This run uses the IHP SG13G2 PDK with a modified .lib file. The gates' delay, capacitance and power values were changed, so the results differ from those of the original IHP SG13G2. The other PDK files (.lef, .gds, wire RC) are unchanged.

==> config.mk <==
export PLATFORM = ihp-sg13g2
export DESIGN_NAME = pipeline_controller
export DESIGN_NICKNAME = d
export VERILOG_FILES = /design/src/rtl/pipeline_controller.sv
export SDC_FILE = /design/constraint.sdc
export NUM_CORES = 1
export LEC_CHECK = 0
export BUFFER_PORTS_ARGS = -buffer_cell sg13g2_buf_2
export CAP_MARGIN = 15
export CORE_ASPECT_RATIO = 0.8
export CORE_MARGIN = 18
export CORE_UTILIZATION = 50
export CTS_BUF_LIST = sg13g2_buf_4
export CTS_CLUSTER_SIZE = 4
export DETAILED_ROUTE_END_ITERATION = 8
export GPL_TIMING_DRIVEN = 0
export HOLD_SLACK_MARGIN = 0.08
export LIB_FILES = /design/modified/sg13g2_stdcell_typ_1p20V_25C.lib
export PLACE_DENSITY = 0.76
export SETUP_SLACK_MARGIN = 0.3
export SLEW_MARGIN = 20
export SYNTH_ARGS = -nofsm -noshare
export SYNTH_HDL_FRONTEND = slang
export SYNTH_SLANG_ARGS = --single-unit
==> constraint.sdc <==
create_clock -name clk -period 3 [get_ports clk]
set_input_delay 0.6 -clock clk [delete_from_list [all_inputs] [get_ports clk]]
set_output_delay 0.6 -clock clk [all_outputs]
set_load 0.05 [all_outputs]
==> src/rtl/pipeline_controller.sv <==
// pipeline_controller: sequences an instruction through FETCH, DECODE,
// EXECUTE and WRITEBACK, with a halt/resume handshake, a sticky fetch-timeout
// fault and a count of retired instructions.
// Optional feature: define PIPELINE_CONTROLLER_SINGLE_STEP_EN to add the
// step_mode input, which parks the pipeline in HALTED after every instruction.
module pipeline_controller #(
  parameter logic [7:0]  HALT_OP       = 8'hFF,
  parameter logic [7:0]  NOP_OP        = 8'h00,
  parameter int unsigned FETCH_TIMEOUT = 15
) (
  input  logic        clk,
  input  logic        rst,
  input  logic        halt_program,
  input  logic        resume,
  input  logic        mem_ack,
`ifdef PIPELINE_CONTROLLER_SINGLE_STEP_EN
  input  logic        step_mode,
`endif
  input  logic [7:0]  OP_code,
  output logic        mem_req,
  output logic        ir_load,
  output logic        decode_en,
  output logic        exec_en,
  output logic        wb_en,
  output logic        pc_inc,
  output logic        halted,
  output logic        fault,
  output logic [2:0]  state,
  output logic [15:0] retire_cnt
);

  typedef enum logic [2:0] {
    ST_FETCH     = 3'd0,
    ST_DECODE    = 3'd1,
    ST_EXECUTE   = 3'd2,
    ST_WRITEBACK = 3'd3,
    ST_HALTED    = 3'd4,
    ST_FAULT     = 3'd5
  } state_e;

  // Value of the timeout counter in the last FETCH cycle allowed without ack.
  localparam logic [7:0] TMO_LAST = 8'(FETCH_TIMEOUT - 1);

  state_e      state_q, state_d;
  logic [7:0]  tmo_q, tmo_d;
  logic        pend_q, pend_d;
  logic [15:0] retire_q, retire_d;
  logic        op_halt_q, op_halt_d;
  logic        op_nop_q, op_nop_d;
  // Low only for the cycle between reset release and the first clock edge,
  // so mem_req stays quiet while rst is (or has just been) asserted.
  logic        run_q;
  logic        step_w;
  logic        park_w;

`ifdef PIPELINE_CONTROLLER_SINGLE_STEP_EN
  assign step_w = step_mode;
`else
  assign step_w = 1'b0;
`endif

  // An instruction completion parks in HALTED when a halt is pending, being
  // requested right now, or single-step is active.
  assign park_w = pend_q | halt_program | step_w;

  // Next-state, timeout, pending-halt and retire-count logic.
  // NOTE: every signal written here gets a default first, so no path can
  // leave it unassigned and infer a latch.
  always_comb begin
    state_d   = state_q;
    tmo_d     = tmo_q;
    pend_d    = pend_q;
    retire_d  = retire_q;
    op_halt_d = op_halt_q;
    op_nop_d  = op_nop_q;

    case (state_q)
      ST_FETCH: begin
        if (run_q) begin
          if (mem_ack)                state_d = ST_DECODE;
          else if (tmo_q == TMO_LAST) state_d = ST_FAULT;
          else if (halt_program)      state_d = ST_HALTED;
          else                        tmo_d   = tmo_q + 8'd1;
        end
      end
      ST_DECODE: begin
        // Classify the opcode here so EXECUTE outputs come from registers.
        op_halt_d = (OP_code == HALT_OP);
        op_nop_d  = (OP_code == NOP_OP);
        state_d   = ST_EXECUTE;
      end
      ST_EXECUTE: begin
        retire_d = retire_q + 16'd1;
        if (op_halt_q)     state_d = ST_HALTED;
        else if (op_nop_q) state_d = park_w ? ST_HALTED : ST_FETCH;
        else               state_d = ST_WRITEBACK;
      end
      ST_WRITEBACK: state_d = park_w ? ST_HALTED : ST_FETCH;
      ST_HALTED: begin
        if (resume && !halt_program) state_d = ST_FETCH;
      end
      ST_FAULT: state_d = ST_FAULT;
      default:  state_d = ST_FAULT;
    endcase

    // The timeout window restarts on every entry to FETCH.
    if (state_d == ST_FETCH && state_q != ST_FETCH) tmo_d = 8'd0;

    // A halt requested mid-instruction waits for the instruction to finish.
    if (halt_program &&
        (state_q inside {ST_DECODE, ST_EXECUTE, ST_WRITEBACK})) pend_d = 1'b1;
    if (state_d == ST_HALTED) pend_d = 1'b0;
  end

  // State and flag registers with asynchronous reset.
  // NOTE: sequential state uses non-blocking assignments so every register
  // samples the pre-edge values, independent of statement order.
  always_ff @(posedge clk or posedge rst) begin
    if (rst) begin
      state_q   <= ST_FETCH;
      tmo_q     <= 8'd0;
      pend_q    <= 1'b0;
      retire_q  <= 16'd0;
      op_halt_q <= 1'b0;
      op_nop_q  <= 1'b0;
      run_q     <= 1'b0;
    end else begin
      state_q   <= state_d;
      tmo_q     <= tmo_d;
      pend_q    <= pend_d;
      retire_q  <= retire_d;
      op_halt_q <= op_halt_d;
      op_nop_q  <= op_nop_d;
      run_q     <= 1'b1;
    end
  end

  // Output decode from registered state; only ir_load follows mem_ack directly.
  always_comb begin
    mem_req    = run_q && (state_q == ST_FETCH);
    ir_load    = mem_req && mem_ack;
    decode_en  = (state_q == ST_DECODE);
    exec_en    = (state_q == ST_EXECUTE);
    wb_en      = (state_q == ST_WRITEBACK);
    pc_inc     = ((state_q == ST_EXECUTE) && op_nop_q && !op_halt_q) ||
                 (state_q == ST_WRITEBACK);
    halted     = (state_q == ST_HALTED);
    fault      = (state_q == ST_FAULT);
    state      = state_q;
    retire_cnt = retire_q;
  end

endmodule
==> ihp-sg13g2_excerpts/config.mk <==
# From ihp-sg13g2/config.mk (excerpt)
# The design's config.mk overrides what is set with ?=.
export DONT_USE_CELLS += \
sg13g2_lgcp_1 \
sg13g2_sighold \
sg13g2_slgcp_1 \
sg13g2_dfrbp_2
export IO_PLACER_V ?= Metal2
export IO_PLACER_H ?= Metal3
export CORE_MARGIN ?= 17.5
export PLACE_DENSITY ?= 0.65
export MIN_ROUTING_LAYER    ?= Metal2
export MAX_ROUTING_LAYER    ?= Metal5
==> ihp-sg13g2_excerpts/tech.lef <==
# From ihp-sg13g2/lef/sg13g2_tech.lef (excerpt)
LAYER Metal2
  TYPE ROUTING ;
  DIRECTION VERTICAL ;
  PITCH 0.48 ;
  WIDTH 0.20 ;
END Metal2
LAYER Metal3
  TYPE ROUTING ;
  DIRECTION HORIZONTAL ;
  PITCH 0.42 ;
  WIDTH 0.20 ;
END Metal3
LAYER Metal4
  TYPE ROUTING ;
  DIRECTION VERTICAL ;
  PITCH 0.48 ;
  WIDTH 0.20 ;
END Metal4
LAYER Metal5
  TYPE ROUTING ;
  DIRECTION HORIZONTAL ;
  PITCH 0.42 ;
  WIDTH 0.20 ;
END Metal5
# From ihp-sg13g2/lef/sg13g2_stdcell.lef (excerpt)
SITE CoreSite
  CLASS CORE ;
  SIZE 0.48 BY 3.78 ;
END CoreSite
==> ihp-sg13g2_excerpts/setRC.tcl <==
# From ihp-sg13g2/setRC.tcl (excerpt)
# Resistance in kohm and capacitance in pF, per um of wire. Final timing uses extracted values instead.
set_layer_rc -layer Metal2 -resistance 2.53519E-03 -capacitance 1.69121E-04
set_layer_rc -layer Metal3 -resistance 1.54329E-03 -capacitance 1.82832E-04
set_layer_rc -layer Metal4 -resistance 6.31424E-04 -capacitance 1.66454E-04
set_layer_rc -layer Metal5 -resistance 6.84051E-04 -capacitance 8.57431E-05
set_wire_rc -signal -resistance 2.07259E-03 -capacitance 1.73072E-04
set_wire_rc -clock -resistance 2.48603E-03 -capacitance 1.44812E-04
==> ihp-sg13g2_excerpts/modified/cells.lib <==
/* Modified .lib (not the original IHP SG13G2 values) */
/* An excerpt, not the whole library; the values are the modified ones that the flow read. It holds,
   for a selection of cell families, the type with the most total area after synthesis (run 1). Some
   cells of the worst setup path after layout (run 1) are included. Delay tables are given for some
   arcs of that path, cut to the rows and columns near its slews and loads. The other tables are
   samples, cut to their first index points. Other cells, attributes and tables are omitted. */
/* /design/modified/sg13g2_stdcell_typ_1p20V_25C.lib (modified) */
library (sg13g2_stdcell_typ_1p20V_25C) {
  delay_model : table_lookup;
  capacitive_load_unit (1,pf);
  leakage_power_unit : "1pW";
  time_unit : "1ns";
  voltage_unit : "1V";
  nom_voltage : 1.2;
  power_lut_template (POWER_7x7ds1) {
    variable_1 : input_transition_time;
    variable_2 : total_output_net_capacitance;
  }
  lu_table_template (TIMING_DELAY_7x7ds1) {
    variable_1 : input_net_transition;
    variable_2 : total_output_net_capacitance;
  }
  power_lut_template (passive_POWER_7x1ds1) {
    variable_1 : input_transition_time;
  }
  cell (sg13g2_a21oi_1) {
    area : 9.072;
    cell_leakage_power : 149.965;
    pin (Y) {
      direction : "output";
      function : "!((A1*A2)+B1)";
      timing () {
        related_pin : "A1";
        timing_sense : negative_unate;
        timing_type : combinational;
        cell_rise (TIMING_DELAY_7x7ds1) {
          index_1 ("0.0186, 0.0966, 0.174");
          index_2 ("0.001, 0.0234");
          values ( \
            "0.0633288, 0.241249", \
            "0.0980745, 0.285069", \
            "0.117094, 0.32191" \
          );
        }
      }
    }
    pin (A1) {
      direction : "input";
      capacitance : 0.00331531;
      rise_capacitance : 0.00328451;
      fall_capacitance : 0.00334611;
    }
    pin (A2) {
      direction : "input";
      capacitance : 0.00335444;
      rise_capacitance : 0.0034054;
      fall_capacitance : 0.00330348;
    }
    pin (B1) {
      direction : "input";
      capacitance : 0.00316612;
      rise_capacitance : 0.00324368;
      fall_capacitance : 0.00308857;
    }
  }
  cell (sg13g2_and3_1) {
    area : 12.7008;
    cell_leakage_power : 200.927;
    pin (X) {
      direction : "output";
      function : "(A*B*C)";
      timing () {
        related_pin : "A";
        timing_sense : positive_unate;
        timing_type : combinational;
        cell_rise (TIMING_DELAY_7x7ds1) {
          index_1 ("0.0186, 0.0966, 0.174");
          index_2 ("0.001, 0.0234");
          values ( \
            "0.0827084, 0.152267", \
            "0.111964, 0.181993", \
            "0.133261, 0.204702" \
          );
        }
      }
    }
    pin (A) {
      direction : "input";
      capacitance : 0.00276393;
      rise_capacitance : 0.00275617;
      fall_capacitance : 0.00277168;
    }
    pin (B) {
      direction : "input";
      capacitance : 0.00274071;
      rise_capacitance : 0.00278662;
      fall_capacitance : 0.0026948;
    }
    pin (C) {
      direction : "input";
      capacitance : 0.0027495;
      rise_capacitance : 0.0028085;
      fall_capacitance : 0.0026905;
    }
  }
  cell (sg13g2_buf_8) {
    area : 23.5872;
    cell_leakage_power : 1108.3;
    pin (X) {
      direction : "output";
      function : "A";
      timing () {
        related_pin : "A";
        timing_sense : positive_unate;
        timing_type : combinational;
        cell_fall (TIMING_DELAY_7x7ds1) {
          index_1 ("0.0186, 0.0966, 0.174");
          index_2 ("0.001, 0.1872, 0.312");
          values ( \
            "0.0680841, 0.138871, 0.177446", \
            "0.108214, 0.180307, 0.218947", \
            "0.134932, 0.209362, 0.248019" \
          );
        }
      }
    }
    pin (A) {
      direction : "input";
      capacitance : 0.00882275;
      rise_capacitance : 0.00897012;
      fall_capacitance : 0.0086754;
    }
  }
  cell (sg13g2_dfrbpq_1) {
    area : 48.9888;
    cell_leakage_power : 903.613;
    pin (Q) {
      direction : "output";
      function : "IQ";
      timing () {
        related_pin : "CLK";
        timing_sense : non_unate;
        timing_type : rising_edge;
        cell_fall (TIMING_DELAY_7x7ds1) {
          index_1 ("0.0186, 0.0966");
          index_2 ("0.001, 0.0234");
          values ( \
            "0.151199, 0.204936", \
            "0.188056, 0.241916" \
          );
        }
      }
    }
    pin (CLK) {
      direction : "input";
      capacitance : 0.00252041;
      rise_capacitance : 0.00270211;
      fall_capacitance : 0.00230842;
      internal_power () {
        rise_power (passive_POWER_7x1ds1) {
          index_1 ("0.0186, 0.0966, 0.174");
          values ( \
            "0.00629668, 0.00607648, 0.00609153" \
          );
        }
      }
    }
    pin (D) {
      direction : "input";
      capacitance : 0.00129185;
      rise_capacitance : 0.00128267;
      fall_capacitance : 0.00130105;
    }
    pin (RESET_B) {
      direction : "input";
      capacitance : 0.00462886;
      rise_capacitance : 0.0046379;
      fall_capacitance : 0.00462133;
    }
    ff (IQ,IQN) {
      clear : "RESET_B'";
      clocked_on : "CLK";
      next_state : "D";
    }
  }
  cell (sg13g2_inv_1) {
    area : 5.4432;
    cell_leakage_power : 107.105;
    pin (Y) {
      direction : "output";
      function : "!(A)";
      timing () {
        related_pin : "A";
        timing_sense : negative_unate;
        timing_type : combinational;
        cell_rise (TIMING_DELAY_7x7ds1) {
          index_1 ("0.174, 0.3294");
          index_2 ("0.001, 0.0234");
          values ( \
            "0.0593512, 0.193236", \
            "0.07374, 0.255704" \
          );
        }
      }
    }
    pin (A) {
      direction : "input";
      capacitance : 0.00358431;
      rise_capacitance : 0.003649;
      fall_capacitance : 0.00351964;
    }
  }
  cell (sg13g2_nand2_1) {
    area : 7.2576;
    cell_leakage_power : 160.866;
    pin (Y) {
      direction : "output";
      function : "!(A*B)";
      timing () {
        related_pin : "B";
        timing_sense : negative_unate;
        timing_type : combinational;
        cell_fall (TIMING_DELAY_7x7ds1) {
          index_1 ("0.0966, 0.174, 0.3294");
          index_2 ("0.001, 0.0234, 0.039, 0.0648");
          values ( \
            "0.0590975, 0.163409, 0.227233, 0.331697", \
            "0.0732315, 0.194395, 0.261362, 0.367259", \
            "0.0914098, 0.24511, 0.320457, 0.433808" \
          );
        }
      }
      internal_power () {
        related_pin : "B";
        rise_power (POWER_7x7ds1) {
          index_1 ("0.0186, 0.0966");
          index_2 ("0.001, 0.0234, 0.039");
          values ( \
            "0.00115089, 0.00123794, 0.00122338", \
            "0.00106088, 0.00115762, 0.00116069" \
          );
        }
      }
    }
    pin (A) {
      direction : "input";
      capacitance : 0.0031168;
      rise_capacitance : 0.00316185;
      fall_capacitance : 0.00307176;
    }
    pin (B) {
      direction : "input";
      capacitance : 0.00321637;
      rise_capacitance : 0.00334371;
      fall_capacitance : 0.00308902;
    }
  }
  cell (sg13g2_nor2_1) {
    area : 7.2576;
    cell_leakage_power : 80.4358;
    pin (Y) {
      direction : "output";
      function : "!(A+B)";
      timing () {
        related_pin : "B";
        timing_sense : negative_unate;
        timing_type : combinational;
        cell_rise (TIMING_DELAY_7x7ds1) {
          index_1 ("0.0966, 0.174");
          index_2 ("0.001, 0.0234");
          values ( \
            "0.0524865, 0.182869", \
            "0.0636068, 0.212804" \
          );
        }
      }
    }
    pin (A) {
      direction : "input";
      capacitance : 0.00367922;
      rise_capacitance : 0.00364474;
      fall_capacitance : 0.00371371;
    }
    pin (B) {
      direction : "input";
      capacitance : 0.00353206;
      rise_capacitance : 0.00362125;
      fall_capacitance : 0.00344286;
    }
  }
  cell (sg13g2_o21ai_1) {
    area : 9.072;
    cell_leakage_power : 129.173;
    pin (Y) {
      direction : "output";
      function : "!((A1+A2)*B1)";
      timing () {
        related_pin : "A1";
        timing_sense : negative_unate;
        timing_type : combinational;
        cell_rise (TIMING_DELAY_7x7ds1) {
          index_1 ("0.0186, 0.0966, 0.174");
          index_2 ("0.001, 0.0234");
          values ( \
            "0.0534732, 0.178902", \
            "0.0762786, 0.204826", \
            "0.0911072, 0.227012" \
          );
        }
      }
    }
    pin (A1) {
      direction : "input";
      capacitance : 0.00310183;
      rise_capacitance : 0.00318705;
      fall_capacitance : 0.00301661;
    }
    pin (A2) {
      direction : "input";
      capacitance : 0.00307335;
      rise_capacitance : 0.00324534;
      fall_capacitance : 0.00290137;
    }
    pin (B1) {
      direction : "input";
      capacitance : 0.00295286;
      rise_capacitance : 0.00303565;
      fall_capacitance : 0.00287007;
    }
  }
  cell (sg13g2_or2_1) {
    area : 9.072;
    cell_leakage_power : 129.831;
    pin (X) {
      direction : "output";
      function : "(A+B)";
      timing () {
        related_pin : "A";
        timing_sense : positive_unate;
        timing_type : combinational;
        cell_rise (TIMING_DELAY_7x7ds1) {
          index_1 ("0.0186, 0.0966, 0.174");
          index_2 ("0.001, 0.0234");
          values ( \
            "0.0620034, 0.134575", \
            "0.102883, 0.176031", \
            "0.129247, 0.20335" \
          );
        }
      }
    }
    pin (A) {
      direction : "input";
      capacitance : 0.00234531;
      rise_capacitance : 0.00233634;
      fall_capacitance : 0.00235428;
    }
    pin (B) {
      direction : "input";
      capacitance : 0.00218226;
      rise_capacitance : 0.00223151;
      fall_capacitance : 0.00213301;
    }
  }
  cell (sg13g2_tiehi) {
    area : 7.2576;
    cell_leakage_power : 81.8732;
    pin (L_HI) {
      direction : "output";
      function : "1";
    }
  }
  cell (sg13g2_xnor2_1) {
    area : 14.5152;
    cell_leakage_power : 264.883;
    pin (Y) {
      direction : "output";
      function : "!(A^B)";
      timing () {
        related_pin : "A";
        timing_sense : non_unate;
        timing_type : combinational;
        cell_rise (TIMING_DELAY_7x7ds1) {
          index_1 ("0.0186, 0.0966");
          index_2 ("0.001, 0.0234");
          values ( \
            "0.0565719, 0.193872", \
            "0.0852153, 0.227326" \
          );
        }
      }
      internal_power () {
        related_pin : "B";
        rise_power (POWER_7x7ds1) {
          index_1 ("0.0186, 0.0966, 0.174");
          index_2 ("0.001, 0.0234, 0.039");
          values ( \
            "0.00572736, 0.00570355, 0.00557361", \
            "0.00548458, 0.00559809, 0.0055705", \
            "0.0054886, 0.00560812, 0.00556853" \
          );
        }
      }
    }
    pin (A) {
      direction : "input";
      capacitance : 0.00601532;
      rise_capacitance : 0.00605083;
      fall_capacitance : 0.0059798;
    }
    pin (B) {
      direction : "input";
      capacitance : 0.00544449;
      rise_capacitance : 0.00546728;
      fall_capacitance : 0.0054217;
    }
  }
}
# results with the modified .lib
* The excerpt's cells in the synthesized netlist (run 1) *
cells by type
  cell type         number  total area (µm²)
  dfrbpq_1          31      1518.7
  xnor2_1           15      217.7
  nand2_1           13      94.3
  nor2_1            11      79.8
  o21ai_1           6       54.4
  buf_8             2       47.2
  a21oi_1           5       45.4
  inv_1             8       43.5
  and3_1            3       38.1
  or2_1             3       27.2
  tiehi             1       7.3
  other types (19)  53      616.9
  total             151     2790.5

* Slew, load and delay along the final worst setup path (run 1) *
Extracted parasitics: loads include the wires, and delays are computed at the effective capacitance, not at the whole load.

start of the path
  path type = reg-to-output
  clock arrival at the launching flip-flop = 0.2352 ns

arc by arc
  cell type  pins      edge in and out  input wire delay (ns)  input transition (ns)  load (pF)  arc delay (ns)
  dfrbpq_1   CLK to Q  rise to fall     0.0000                 0.0388                 0.0138     0.1914
  buf_8      A to X    fall to fall     0.0002                 0.0497                 0.0060     0.0860
  buf_1      A to X    fall to fall     0.0000                 0.0206                 0.0312     0.1361
  nor2_1     B to Y    fall to rise     0.0002                 0.1103                 0.0139     0.1312
  nand2_1    B to Y    rise to fall     0.0001                 0.1250                 0.0269     0.1893
  inv_1      A to Y    fall to rise     0.0003                 0.1765                 0.0074     0.0982
  buf_2      A to X    rise to rise     0.0000                 0.0768                 0.0537     0.1771

end of the path
  data arrival time = 1.2464 ns
  data required time = 2.4000 ns
  path slack = 1.1536 ns

# results with the modified .lib
==> results of run 1 <==
[cells in the final DEF (no fill, tap or decap), drive strengths merged]
cell,Yosys,routed
nor3,7,7
or3,2,2
nor2b,2,2
buf,3,59
nand4,6,6
nor2,11,11
nand3,5,5
and2,3,3
and3,3,3
a21o,2,2
a22oi,1,1
dfrbpq,31,31
xor2,8,8
inv,8,9
nor4,6,6
o21ai,6,6
nand2,13,13
a21oi,5,5
xnor2,15,15
tiehi,1,1
nand2b,7,7
or4,1,1
and4,1,1
or2,4,4
[cell families after synthesis]
logic type | after synthesis | synth area share
AO/OA/AOI/OAI | 14 | 0.0488
XOR/XNOR | 23 | 0.120
buffers and inverters | 11 | 0.0377
flip-flops | 31 | 0.544
other | 1 | 0.00260
AND/OR/NAND/NOR | 71 | 0.247
[stage by stage]
| stage | cell area [um2] | power (mW) | std cells | hold slack (ps) |
|---|---|---|---|---|
| finish | 3340 | 0.511 | 208 | 277 |
| global route | 3340 | 0.538 | 208 | 295 |
| CTS | 3340 | 0.517 | 208 | 285 |
| detailed placement | 3200 | 0.332 | 198 | 274 |
| global placement | 3140 | 0.330 | 190 | 272 |
| floorplan | 2790 | 0.323 | 151 | 285 |
[routing by layer]
metal / GRT usage / up-vias / wire, um
Metal3: 0.0864 / 17 / 1960
Metal4: 0 / 0 / 75
Metal2: 0.166 / 554 / 2890
Metal5: 0 / - / 0
Metal1: - / 648 / -
[worst paths after layout]
check	start	to	slack [ps]
worst min register to register	retire_cnt[15]$_DFFE_PP0P_	retire_cnt[15]$_DFFE_PP0P_	280
worst max register to register	state[2]$_DFF_PP0_	retire_cnt[11]$_DFFE_PP0P_	1370
min in group asynchronous	rst	retire_cnt[8]$_DFFE_PP0P_	710
worst min-delay path	retire_cnt[15]$_DFFE_PP0P_	retire_cnt[15]$_DFFE_PP0P_	280
max in group asynchronous	rst	retire_cnt[2]$_DFFE_PP0P_	1730
worst max-delay path	state[2]$_DFF_PP0_	decode_en	1150
[report_power, final]
| part | switching (mW) | total [mW] | internal, mW |
|---|---|---|---|
| combinational | 0.00915 | 0.0146 | 0.00538 |
| sequential | 0.000128 | 0.314 | 0.314 |
| clock | 0.0895 | 0.183 | 0.0935 |
[cell type report]
type                       count  area, um2  area share
inverter                       8       43.5      0.0130
clock buffer                   9        131      0.0391
multi-input combinational    108       1160       0.347
timing repair buffer          47        412       0.123
clock inverter                 1       5.44     0.00163
sequential                    31       1520       0.455
tie                            1       7.26     0.00217
buffer                         3       61.7      0.0185
[worst max-delay path, stage by stage (launching register included)]
cell and delay (ps):
dfrbpq_1 190, buf_8 90, buf_1 140, nor2_1 130, nand2_1 190, inv_1 100, buf_2 180
[state kept, by name, indices dropped and copies added (netlist names)]
register and flops:
retire_cnt 16, tmo_q 8, state 3, op_halt_q 1
op_nop_q 1, pend_q 1, run_q 1
==> reports/results.ini, run 1 <==
[outcome]
status = finished clean

[placed_design]
hpwlAfterDp_um = 3900
portBuffers = 39
place_ws_ps = 1380
gp_congestion = 0.574

[cts]
clock_sinks = 31
cts_tree = done
post-cts-setup-buffer-count = 0
path_clk_slew_ps = 40
post_cts_resized = 0
hold_buffers = 0
clock_path_buffers = 2
clockRootBuffer = buf_4
htree_levels = 3
cts_made_buffers = 9
clk_latency_ps = 240

[sta]
setup_tns_ps = 0
min_period_over_period = 0.615
rsz0062_at_grt = no
drv_fanout = 0
setup-violations-final = 0
slew_violations = 0
finalCriticalPeriod_ps = 1850
hold_violations = 0
slew-limit-headroom = 0.880
fin_ws_ps = 1150
clock_skew_ps = 2.93
maxClockFrequency_ghz = 0.542
worstMarginPinSlew_ps = 301

[routing]
ant_nets = 0
via_count = 1219
post_drt_wl_per_cell_um = 23.7
drt_iter0_markers = 52
first_pass_iters = 4
drc = 0
viasPerCell = 5.86
wl_um = 4930

[yosys]
postSynthAreaPerCell_um2 = 18.5
synth-seq-cells = 31
synth_area_leaders = dfrbpq_1 (54%), xnor2_1 (7.8%), xor2_1 (4.2%)
syn-cell-area_um2 = 2790
synth_top_cell_area_share = 0.544
ys_warn_count = 1
netlist_instances = 151
synth_cell_type_count = 30
synth_common_cells = dfrbpq_1 (31), xnor2_1 (15), nand2_1 (13)
yosysMostFrequentCell = dfrbpq_1
ys_seq_area_frac = 0.544
ys.flop_type = dfrbpq_1
syn_nets = 164
yosys.area.top_type = dfrbpq_1

[power]
max-vdd-ir-drop_mv = 1.08
leakagePower_nw = 208
power_density_nw_per_um2 = 153

[flow_run]
maxCapViolCount = 0

[setup_path]
criticalPathCategory = flop to output port
r2r_cells = 9
required_ps = 2400
cp_max_fo = 8
cp-start-kind = flop
arrival_ps = 1250
endpoint_kind = output port

[floorplanning]
row_count = 17
die_y_um = 103
die_area_um2 = 12300
io_pins = 40
die_w_um = 120
start_util = 0.523
core_um2 = 5340
tap_cells = 0

[cells_and_area]
fin_util = 0.626
antenna_cells = 0
area_delta_synth_final_pct = 19.6
n_fill_cell = 283
drive_gt1_frac = 0.274
nNetsFinal = 222

[global_routing]
grt_max_degree = 9
antenna_found_initial = 0
gr-total-overflow = 0
grt_pass1_wl_um = 8010
grt_pass1_vias = 1246
track_usage = 0.0608

[hold_path]
hp-class = flop to flop
whs_path_depth = 1

(Power assumes the default switching activity.)
==> inputs of run 2 (changes only) <==
--- a/config.mk
+++ b/config.mk
@@ -16,7 +16,7 @@
 export GPL_TIMING_DRIVEN = 0
 export HOLD_SLACK_MARGIN = 0.08
 export LIB_FILES = /design/modified/sg13g2_stdcell_typ_1p20V_25C.lib
-export PLACE_DENSITY = 0.76
+export PLACE_DENSITY = 0.79
 export SETUP_SLACK_MARGIN = 0.3
 export SLEW_MARGIN = 20
 export SYNTH_ARGS = -nofsm -noshare
==> constraint.sdc (replaced) <==
create_clock -name clk -period 1.6 [get_ports clk]
set_input_delay 0.32 -clock clk [delete_from_list [all_inputs] [get_ports clk]]
set_output_delay 0.32 -clock clk [all_outputs]
set_load 0.05 [all_outputs]
# results with the modified .lib
==> reports/results.ini, run 2 (synthesized netlist as in run 1, its figures left out) <==
[setup_path]
arrival_ps = 1050  ; -200 ps
path_common_cell = buf_8
endpoint_kind = output port
slowest_stage = dfrbpq_2
rrSetupSlack_ps = 240  ; -1130 ps
r2r_cells = 10  ; +1
critPathCapture = ir_load
path_buf_inv = 3  ; -1
cp-start-kind = flop
criticalPathCategory = flop to output port
required_ps = 1280  ; -1120 ps
cp_max_fo = 4  ; -4
reg2reg_from = state[2]$_DFF_PP0_
r2r-end = retire_cnt[11]$_DFFE_PP0P_
cp.depth = 6  ; unchanged
critical-path-top-delay-family = simple AND/OR/NAND/NOR gates
critPathLaunch = state[2]$_DFF_PP0_
slowest_delay_ps = 190  ; about the same
crit_chain = buf_8 -> buf_16 -> or2_2 -> nor2_2 -> and2_1 -> buf_8

[global_routing]
gr-total-overflow = 0  ; unchanged
grt_pass1_wl_um = 8880  ; +11%
track_usage = 0.0675  ; +0.00669
grt_max_degree = 9  ; unchanged
grt_pass1_vias = 1348  ; +8.2%
antenna_found_initial = 0  ; unchanged

[cells_and_area]
largest_register_ffs = 16  ; unchanged
final_common_cell = buf_2
area_delta_synth_final_pct = 35.4
instances_no_fill = 235  ; +13%
drive_gt1_frac = 0.336  ; +0.0621
antenna_cells = 0  ; unchanged
final_cell_mix = buf_2 (36), dfrbpq_1 (26), buf_1 (20)
nNetsFinal = 243  ; +9.5%

[routing]
post_drt_wl_per_cell_um = 24.4  ; +2.9%
dr_wl_metal3_um = 2310  ; +18%
via_count = 1353  ; +11%
ant_nets = 0  ; unchanged
drt_iter0_markers = 148  ; +180%
wl_metal2_um = 3110  ; +7.4%
wl_um = 5730  ; +16%
route.metal4.wl_um = 294  ; +290%
highest_layer = Metal5
drc = 0  ; unchanged
first_pass_iters = 4  ; unchanged
viasPerCell = 5.76  ; -1.8%

[hold_path]
hp-class = flop to flop
whs_path_depth = 1  ; unchanged

[floorplanning]
die_area_um2 = 12300  ; unchanged
start_util = 0.523  ; unchanged
die_w_um = 120  ; unchanged
io_pins = 40  ; unchanged
tap_cells = 0  ; unchanged
core_um2 = 5340  ; unchanged
row_count = 17  ; unchanged
die_y_um = 103  ; unchanged

[sta]
setup-violations-final = 0  ; unchanged
maxClockFrequency_ghz = 0.729
finalCriticalPeriod_ps = 1370
hold_violations = 0  ; unchanged
min_period_over_period = 0.858
worstMarginPinSlew_ps = 239  ; -61.7 ps
holdWs_ps = 283  ; +5.15 ps
drv_fanout = 0  ; unchanged
slew_violations = 0  ; unchanged
slew-limit-headroom = 0.905  ; +0.0246
clock_skew_ps = 6.73  ; +3.80 ps
fin_ws_ps = 227  ; -926 ps
rsz0062_at_grt = yes

[placed_design]
place_ws_ps = -34.4  ; -1410 ps
hpwlAfterDp_um = 4060  ; +4.1%
dp.cells = 198  ; unchanged
gp_congestion = 0.562  ; -2.0%
portBuffers = 39  ; unchanged

[cts]
clockRootBuffer = buf_4
clk_latency_ps = 240  ; about the same
hold_buffers = 0  ; unchanged
clock_path_buffers = 2  ; unchanged
clock_sinks = 31  ; unchanged
cts_made_buffers = 9  ; unchanged
cts_tree = done
path_clk_slew_ps = 40  ; about the same
htree_levels = 3  ; unchanged

[power]
max-vdd-ir-drop_mv = 1.79  ; +66%
power_density_nw_per_um2 = 261  ; +70%
leakagePower_nw = 187  ; -10%

[flow_run]
maxCapViolCount = 0  ; unchanged

[outcome]
status = finished clean

-- run 2: cell types whose count changed in the layout (fill, tap and decap cells not counted), moves of 5 or more --
cell / delta
dfrbpq_2: +5
buf_8: +7
buf_1: +12
dfrbpq_1: -5
inv_1: +5
-- run 2: layout make-up --
cell class	count	area [um2]
buffer	3	61.7
clock buffer	9	131
multi-input combinational	108	1200
timing repair buffer	68	771
clock inverter	7	38.1
tie	1	7.26
inverter	8	45.4
sequential	31	1530
fill	242	1560
-- run 2: how the worst min path moves through the flow --
| stage | slack [ps] | end | startpoint |
|---|---|---|---|
| 3_3_place_gp | 270 | retire_cnt[15]$_DFFE_PP0P_ | retire_cnt[15]$_DFFE_PP0P_ |
| 6_report | 280 | retire_cnt[15]$_DFFE_PP0P_ | retire_cnt[15]$_DFFE_PP0P_ |
| 2_1_floorplan | 280 | op_nop_q$_DFFE_PP0P_ | op_nop_q$_DFFE_PP0P_ |
| 5_1_grt | 300 | op_nop_q$_DFFE_PP0P_ | OP_code[5] |
| 3_5_place_dp | 280 | retire_cnt[15]$_DFFE_PP0P_ | retire_cnt[15]$_DFFE_PP0P_ |
| 4_1_cts | 270 | op_nop_q$_DFFE_PP0P_ | OP_code[5] |
-- run 2: worst register-to-register path: stages (launching register included) --
cell	delay, ps
dfrbpq_2	190
buf_8	90
buf_16	80
nand2b_2	120
buf_2	100
nor4_2	120
and3_1	150
buf_8	90
buf_16	70
nand4_1	110
xnor2_1	130
-- run 2: per-stage QoR --
stage	power, mW	TNS (ps)	utilization	cell area [um2]
after floorplan	0.605	0	-	2810
after global placement	0.619	0	0.593	3170
after detailed placement	0.623	-56.0	0.604	3220
after CTS	0.996	0	0.679	3630
after global routing	1.04	0	0.708	3780
final	0.985	0	0.708	3780
-- run 2: metal layers --
layer / track usage / vias up
Metal4: 0 / 2
Metal3: 0.100 / 56
Metal1: - / 695
Metal2: 0.179 / 600
Metal5: 0 / -
-- run 2: report_power, final --
part           internal [mW]  switching (mW)  total (mW)
clock                  0.184           0.185       0.369
combinational         0.0101          0.0181      0.0283
sequential             0.588        0.000273       0.588
-- run 2: repair_timing --
action	4_1_cts	5_1_grt
setup endpoints to repair	22	14
pin swaps	8	10
resized for setup	23	10
setup buffers	11	10
==> inputs of run 3 (changes only) <==
--- a/config.mk
+++ b/config.mk
@@ -9,14 +9,14 @@
 export CAP_MARGIN = 15
 export CORE_ASPECT_RATIO = 0.8
 export CORE_MARGIN = 18
-export CORE_UTILIZATION = 50
+export CORE_UTILIZATION = 43
 export CTS_BUF_LIST = sg13g2_buf_4
 export CTS_CLUSTER_SIZE = 4
 export DETAILED_ROUTE_END_ITERATION = 8
 export GPL_TIMING_DRIVEN = 0
 export HOLD_SLACK_MARGIN = 0.08
 export LIB_FILES = /design/modified/sg13g2_stdcell_typ_1p20V_25C.lib
-export PLACE_DENSITY = 0.79
+export PLACE_DENSITY = 0.7
 export SETUP_SLACK_MARGIN = 0.3
 export SLEW_MARGIN = 20
 export SYNTH_ARGS = -nofsm -noshare
==> constraint.sdc (replaced) <==
create_clock -name clk -period 1.6 [get_ports clk]
set_input_delay 0.32 -clock clk [delete_from_list [all_inputs] [get_ports clk]]
set_output_delay 0.32 -clock clk [all_outputs]
set_load 0.005 [all_outputs]
# results with the modified .lib
==> reports/results.ini, run 3 (synthesized netlist as in run 1, its figures left out) <==
[setup_path]
r2r-end = retire_cnt[11]$_DFFE_PP0P_
critPathCapture = pc_inc
r2r_cells = 9  ; -1
critPathLaunch = state[2]$_DFF_PP0_
slowest_stage = dfrbpq_2
endpoint_kind = output port
cp.depth = 6  ; unchanged
rrSetupSlack_ps = 330  ; +90 ps
critical-path-top-delay-family = buffers and inverters
path_common_cell = buf_8
reg2reg_from = state[2]$_DFF_PP0_
path_buf_inv = 4  ; +1
slowest_delay_ps = 190  ; about the same
cp-start-kind = flop
arrival_ps = 1030  ; -20 ps
cp_max_fo = 4  ; unchanged
criticalPathCategory = flop to output port
required_ps = 1280  ; about the same
crit_chain = buf_8 -> buf_16 -> nand2b_2 -> buf_8 -> a21oi_2 -> buf_2

[cells_and_area]
drive_gt1_frac = 0.319  ; -0.0176
largest_register_ffs = 16  ; unchanged
n_fill_cell = 307  ; +27%
nNetsFinal = 240  ; -1.2%
area_delta_synth_final_pct = 30.4
instances_no_fill = 226  ; -3.8%
regArea_um2 = 1520  ; -0.36%
final_common_cell = buf_2
final_cell_mix = buf_2 (39), dfrbpq_1 (29), buf_1 (20)
antenna_cells = 0  ; unchanged
multi_input_area_um2 = 1190  ; -0.46%

[global_routing]
gr-total-overflow = 0  ; unchanged
grt_max_degree = 9  ; unchanged
grt_pass1_wl_um = 8550  ; -3.7%
grt_pass1_vias = 1303  ; -3.3%
track_usage = 0.0579  ; -0.00958
antenna_found_initial = 0  ; unchanged

[cts]
clock_path_buffers = 2  ; unchanged
path_clk_slew_ps = 40  ; about the same
htree_levels = 3  ; unchanged
cts_tree = done
cts_made_buffers = 9  ; unchanged
clk_latency_ps = 240  ; about the same
clockRootBuffer = buf_4
clock_sinks = 31  ; unchanged

[power]
leakagePower_nw = 264  ; +41%
max-vdd-ir-drop_mv = 2.12  ; +19%
power_density_nw_per_um2 = 264  ; +1.2%
finalPower_mw = 0.960  ; -2.6%

[sta]
setup-violations-final = 0  ; unchanged
slew_violations = 0  ; unchanged
slew-limit-headroom = 0.897  ; -0.00791
maxClockFrequency_ghz = 0.742  ; +1.8%
drv_fanout = 0  ; unchanged
rsz0062_at_grt = yes
clock_skew_ps = 4.67  ; -2.06 ps
worstMarginPinSlew_ps = 259  ; +19.8 ps
finalCriticalPeriod_ps = 1350  ; -24.0 ps
hold_violations = 0  ; unchanged
min_period_over_period = 0.843  ; -0.0150

[routing]
ant_nets = 0  ; unchanged
drt_iter0_markers = 78  ; -47%
first_pass_iters = 4  ; unchanged
wl_um = 5480  ; -4.5%
viasPerCell = 5.71  ; -0.78%
via_count = 1291  ; -4.6%
post_drt_wl_per_cell_um = 24.2  ; -0.66%
drc = 0  ; unchanged

[flow_run]
maxCapViolCount = 0  ; unchanged

[floorplanning]
die_y_um = 108  ; +5.1%
tap_cells = 0  ; unchanged
start_util = 0.457  ; -0.0660
core_um2 = 6110  ; +14%
die_area_um2 = 13600  ; +11%
io_pins = 40  ; unchanged
row_count = 18  ; +1
die_w_um = 126  ; +5.5%

[hold_path]
hp-class = flop to flop

[placed_design]
portBuffers = 39  ; unchanged
hpwlAfterDp_um = 3990  ; -1.7%
dp.cells = 197  ; -0.51%
gp_congestion = 0.569  ; +1.1%

[outcome]
status = finished clean

==> run 3: power by group <==
| group | total, mW | internal (mW) | switching [mW] |
|---|---|---|---|
| combinational | 0.0279 | 0.00980 | 0.0180 |
| sequential | 0.589 | 0.588 | 0.000277 |
| clock | 0.343 | 0.175 | 0.168 |
| total | 0.960 | 0.773 | 0.186 |
==> run 3: per-layer routing <==
metal / global-route usage / wire length, um
Metal2: 0.159 / 3260
Metal5: 0 / 0
Metal4: 0 / 149
Metal3: 0.0815 / 2070
==> run 3: repair_timing <==
item                                    CTS  global route
setup buffers                            13             6
resized for setup                        14             7
cloned                                    0             0
hold buffers                              0             0
endpoints found under the setup margin   23            21
pin swaps                                 7             7
==> run 3: how the worst min path moves through the flow <==
stage,start,to,slack (ps),cells past startpoint
floorplan,retire_cnt[15]$_DFFE_PP0P_,retire_cnt[15]$_DFFE_PP0P_,270,1
global placement,retire_cnt[15]$_DFFE_PP0P_,retire_cnt[15]$_DFFE_PP0P_,270,1
detailed placement,retire_cnt[15]$_DFFE_PP0P_,retire_cnt[15]$_DFFE_PP0P_,270,1
CTS,retire_cnt[15]$_DFFE_PP0P_,retire_cnt[15]$_DFFE_PP0P_,290,1
global route,retire_cnt[15]$_DFFE_PP0P_,retire_cnt[15]$_DFFE_PP0P_,300,1
finish,retire_cnt[15]$_DFFE_PP0P_,retire_cnt[15]$_DFFE_PP0P_,280,1
==> run 3: metrics by stage <==
step	TNS (ps)	util	hold slack (ps)	setup WS, ps	cell area [um2]
2_1_floorplan	0	-	267	426	2790
3_3_place_gp	0	0.515	268	194	3140
3_5_place_dp	-14.7	0.523	274	-14.7	3200
4_1_cts	0	0.574	285	266	3510
5_1_grt	0	0.596	296	187	3640
6_report	0	0.596	279	251	3640
==> run 3: area by class of cell <==
cell class | instances | area share
clock inverters | 1 | 0.00150
flip-flops and latches | 31 | 0.418
clock buffers | 9 | 0.0359
tie cells | 1 | 0.00200
plain buffers | 3 | 0.0170
inverters | 8 | 0.0125
multi-input cells | 108 | 0.327
repair buffers | 65 | 0.186
==> run 3: worst reg2reg max path, stage by stage, from the launching register on <==
cell	delay, ps
dfrbpq_2	190
buf_8	80
buf_16	80
nand2b_2	140
nor4_2	110
and3_1	150
buf_8	90
buf_16	70
nand4_1	130
xnor2_1	120
